<file path="config.mk">
export PLATFORM = ihp-sg13g2
export DESIGN_NAME = pad_encoder16
export DESIGN_NICKNAME = d
export VERILOG_FILES = /design/src/rtl/pad_encoder16.sv
export SDC_FILE = /design/constraint.sdc
export NUM_CORES = 1
export LEC_CHECK = 0
export ABC_CLOCK_PERIOD_IN_PS = 1600
export BUFFER_PORTS_ARGS = -buffer_cell sg13g2_buf_2
export CORE_UTILIZATION = 40
export CTS_BUF_LIST = sg13g2_buf_8 sg13g2_buf_16
export CTS_CLUSTER_DIAMETER = 120
export DETAILED_ROUTE_END_ITERATION = 10
export MAX_ROUTING_LAYER = Metal4
export PLACE_DENSITY_LB_ADDON = 0.05
export SETUP_SLACK_MARGIN = 0.05
export SYNTH_ARGS = -nofsm -noshare
export SYNTH_HDL_FRONTEND = slang
export SYNTH_SLANG_ARGS = --single-unit
</file>
<file path="constraint.sdc">
create_clock -name clk -period 1.6 [get_ports clk]
set_clock_uncertainty 0.05 [all_clocks]
set_input_delay 0.16 -clock clk [delete_from_list [all_inputs] [get_ports clk]]
set_output_delay 0.16 -clock clk [all_outputs]
set_load 0.05 [all_outputs]
</file>
<file path="src/rtl/pad_encoder16.sv">
// 16-pad press encoder: synchronise, debounce and edge-detect each pad, queue
// presses in a pending set, and deliver 4-bit codes (pN -> N-1) over valid/ready.
module pad_encoder16 #(
  parameter int DEB_TICK = 50000,
  parameter int TW       = 16
) (
  input  logic        clk,
  input  logic        rst,
  input  logic        p1,
  input  logic        p2,
  input  logic        p3,
  input  logic        p4,
  input  logic        p5,
  input  logic        p6,
  input  logic        p7,
  input  logic        p8,
  input  logic        p9,
  input  logic        p10,
  input  logic        p11,
  input  logic        p12,
  input  logic        p13,
  input  logic        p14,
  input  logic        p15,
  input  logic        p16,
  output logic [3:0]  Dout,
  output logic        Dout_valid,
  input  logic        Dout_ready,
  output logic        ovf,
  output logic [15:0] pressed
);

  logic [15:0]   pad_raw;
  logic [15:0]   sync_a;
  logic [15:0]   s;
  logic [15:0]   samp;
  logic [15:0]   match;
  logic [15:0]   pressed_d;
  logic [15:0]   evt_q;
  logic [15:0]   pending;
  logic [15:0]   low_bit;
  logic [15:0]   take;
  logic [3:0]    low_idx;
  logic [TW-1:0] tick_cnt;
  logic          tick;
  logic          load;

  assign pad_raw = {p16, p15, p14, p13, p12, p11, p10, p9,
                    p8,  p7,  p6,  p5,  p4,  p3,  p2,  p1};

  assign tick  = (tick_cnt == TW'(DEB_TICK - 1));
  assign match = ~(s ^ samp);

  // Two's-complement trick isolates the lowest set bit, giving p1-first priority.
  assign low_bit = pending & (~pending + 16'd1);
  assign load    = !Dout_valid || Dout_ready;
  assign take    = load ? low_bit : 16'd0;

  // NOTE: every variable assigned in always_comb gets a default first, so no
  // path can leave it unassigned and infer a latch.
  always_comb begin
    low_idx = 4'd0;
    for (int i = 15; i >= 0; i--) begin
      if (pending[i]) low_idx = 4'(i);
    end
  end

  // NOTE: sequential state uses non-blocking assignments only, so every
  // register samples the pre-edge values of its neighbours.
  always_ff @(posedge clk) begin
    if (rst) begin
      sync_a     <= '0;
      s          <= '0;
      samp       <= '0;
      pressed    <= '0;
      pressed_d  <= '0;
      evt_q      <= '0;
      pending    <= '0;
      tick_cnt   <= '0;
      Dout       <= '0;
      Dout_valid <= 1'b0;
      ovf        <= 1'b0;
    end else begin
      sync_a    <= pad_raw;
      s         <= sync_a;
      tick_cnt  <= tick ? '0 : tick_cnt + TW'(1);

      if (tick) begin
        samp    <= s;
        pressed <= (s & match) | (pressed & ~match);
      end

      pressed_d <= pressed;
      evt_q     <= pressed & ~pressed_d;

      // A press landing on the bit being handed out this cycle re-arms it
      // rather than counting as a lost press.
      pending <= (pending & ~take) | evt_q;
      if (|(evt_q & pending & ~take)) ovf <= 1'b1;

      if (load) begin
        if (|pending) begin
          Dout       <= low_idx;
          Dout_valid <= 1'b1;
        end else begin
          Dout_valid <= 1'b0;
        end
      end
    end
  end

endmodule

</file>
==> run metrics <==
port bufs 40; Top Ports 41; failing checks max-fanout violations; std cell rows 41; R2R Setup Slk 0.18 ns; gpl congestion 0.6186; Post-DRT Antenna Nets 0; Initial Util 0.4120; max-fanout violation count 1; Core Area 0.02455 sq mm; Overall Global Routing Usage 0.08018; synth top area cells dfrbpq_1 (65%), a21oi_1 (6.5%), nor2b_1 (6.2%); CTS tree built; Final period util 0.8886; Filler cells 1368; most frequent cell after synthesis dfrbpq_1; syn_area_per_cell 19.19 sq um; H-tree lvl count 5; die outline area 0.03764 sq mm; largest net degree at the start of global routing 17; Crit path required time 1.79 ns; Slew HR 0.8773; CP Class register to register; vias per cell 5.025; critical path peak fanout 5; unrepaired setup endpoints after global routing true; die width 194.0 um; Reg clk slew, reported paths 0.02 ns; LEAKAGE 776.9 nW; clock root buffer buf_8; Yosys cell types 30; Setup WS pre-CTS 0.03030 ns; Syn. warnings 1; worst skew pair latency 0.36 ns; Cell Area, Placed 0.01144 sq mm; vias in the first global route 4249; register area 0.006565 sq mm; DR iter-0 viols 205; Peak Freq 703.3 MHz; area of the mapped netlist 0.01011 sq mm; worst slew pin tran 0.3076 ns; nets@finish 802; register bit count reported by yosys 134; setup TNS 0 ns; cell count after placement 707; Post-route DRC 0; Arr. time, crit path 1.61 ns; Finished Cell Area 0.01334 sq mm; max_cap viols 0; antenna violations before repair 0; Top FF cell, synth dfrbpq_1; global-route wire length before repair 25.21 mm; Cell Count, Final, Fillers Out 787; register area share after synthesis 0.6491; area taken by multi-input logic gates 0.003192 sq mm; CP Capture Type register; tap cells 0; Sink Count 134; Num CTS Buffers 49; final worst slack 0.1782 ns; Tmin final 1.422 ns; Slew Viols, Final 0; global route overflow 0; share of cells above drive strength 1 0.1296; startpoint types register; Hold WC Path Type register to register; Synth top area share 0.6491; DR WL/cell 19.12 um; Final Hold Viols 0; Clock Path Buffers 3; top cells by count, synth dfrbpq_1 (134), a21oi_1 (73), nor2b_1 (69); status finished, violations left; diode count 0; Post-Syn Instances 527; drt total wl 15.05 mm; Area growth syn-to-layout 31.95%; DPL Wire Length 10.84 mm; final setup vio count 0; Pwr Total 8.882 mW; top cell type by total area after synthesis dfrbpq_1; Die Y 194.0 um; PwrDens 665.6 mW/mm^2; peak supply drop 11.76 mV; DR vias 3955; drt pass-1 iters 4
## timing repair
| item | 4_1_cts | 5_1_grt |
|---|---|---|
| hold buffers | 18 | 0 |
| pin swaps | 1 | 4 |
| resized for setup | 0 | 3 |
| gates cloned | 0 | 0 |
| hold endpoints to repair | 18 | 0 |
| setup buffers | 2 | 5 |
| endpoints found under the setup margin | 1 | 15 |
## path summary, 6_finish.rpt
path | startpoint | endpoint | cells past startpoint
setup / recovery | pending[5]$_SDFF_PP0_ | ovf$_SDFFE_PP0P_ | 7
hold reg to reg | pressed_d[14]$_SDFF_PP0_ | evt_q[14]$_SDFF_PP0_ | 1
hold / removal | pressed_d[14]$_SDFF_PP0_ | evt_q[14]$_SDFF_PP0_ | 1
setup reg to reg | pending[5]$_SDFF_PP0_ | ovf$_SDFFE_PP0P_ | 7
## report_power, final
group / switching [mW] / internal (mW) / total, mW
sequential: 0.0140 / 4.58 / 4.60
combinational: 0.0757 / 0.0625 / 0.138
clock: 1.18 / 2.97 / 4.15
total: 1.27 / 7.61 / 8.88
## state kept, by name, summed over array words and instances, names as in the netlist
register / count
Dout: 4
tick_cnt: 16
Dout_valid: 1
evt_q: 16
pressed_d: 16
samp: 16
ovf: 1
pending: 16
pressed: 16
sync_a: 16
s: 16
## logic make-up after synthesis
kind of cell,share of synthesized area
other,0.0007176
AND/OR/NAND/NOR,0.1918
AO/OA/AOI/OAI,0.1010
buffers and inverters,0.03588
XOR/XNOR,0.02153
flip-flops,0.6491
## per-layer routing
layer,track usage,share of wire,wire (um),vias up
Metal5,-,0,0,-
Metal4,0,0.015,224,0
Metal3,0.08833,0.41,6206,33
Metal2,0.1500,0.57,8615,1672
Metal1,-,-,-,2250
## layout by cell type, fill, tap and decap left out, drive strengths merged
cell	count
nand3	9
nand2b	19
dlygate4sd3	18
and2	6
nor2	35
or2	4
a21oi	73
a21o	2
buf	134
a22oi	1
a221oi	1
xor2	10
inv	21
nor4	8
or3	1
xnor2	5
tiehi	134
and4	2
dfrbpq	134
nor2b	69
nand2	50
nor3	8
nand4	8
o21ai	34
and3	1
## cell type report
class | count | share of cell area
clock buffer | 49 | 0.1127
tie | 134 | 0.07288
inverter | 15 | 0.006118
sequential | 134 | 0.4919
timing repair buffer | 103 | 0.07478
clock inverter | 6 | 0.002447
multi-input combinational | 346 | 0.2392
## critical path: stages, from the launching register on
cell      delay, ns
dfrbpq_1       0.21
nor4_2         0.29
nand3_1        0.19
buf_2          0.13
nand3_1        0.05
nand4_1        0.11
nor4_1         0.17
a21oi_1        0.09
## stage by stage
| stage | util | hold WS [ns] |
|---|---|---|
| after floorplan | - | 0.1644 |
| after global placement | 0.4659 | 0.1684 |
| after detailed placement | 0.4659 | 0.1674 |
| after CTS | 0.5412 | 0.1690 |
| after global routing | 0.5436 | 0.1795 |
| final | 0.5436 | 0.1721 |
No activity file was read; power rests on OpenSTA's default activity.
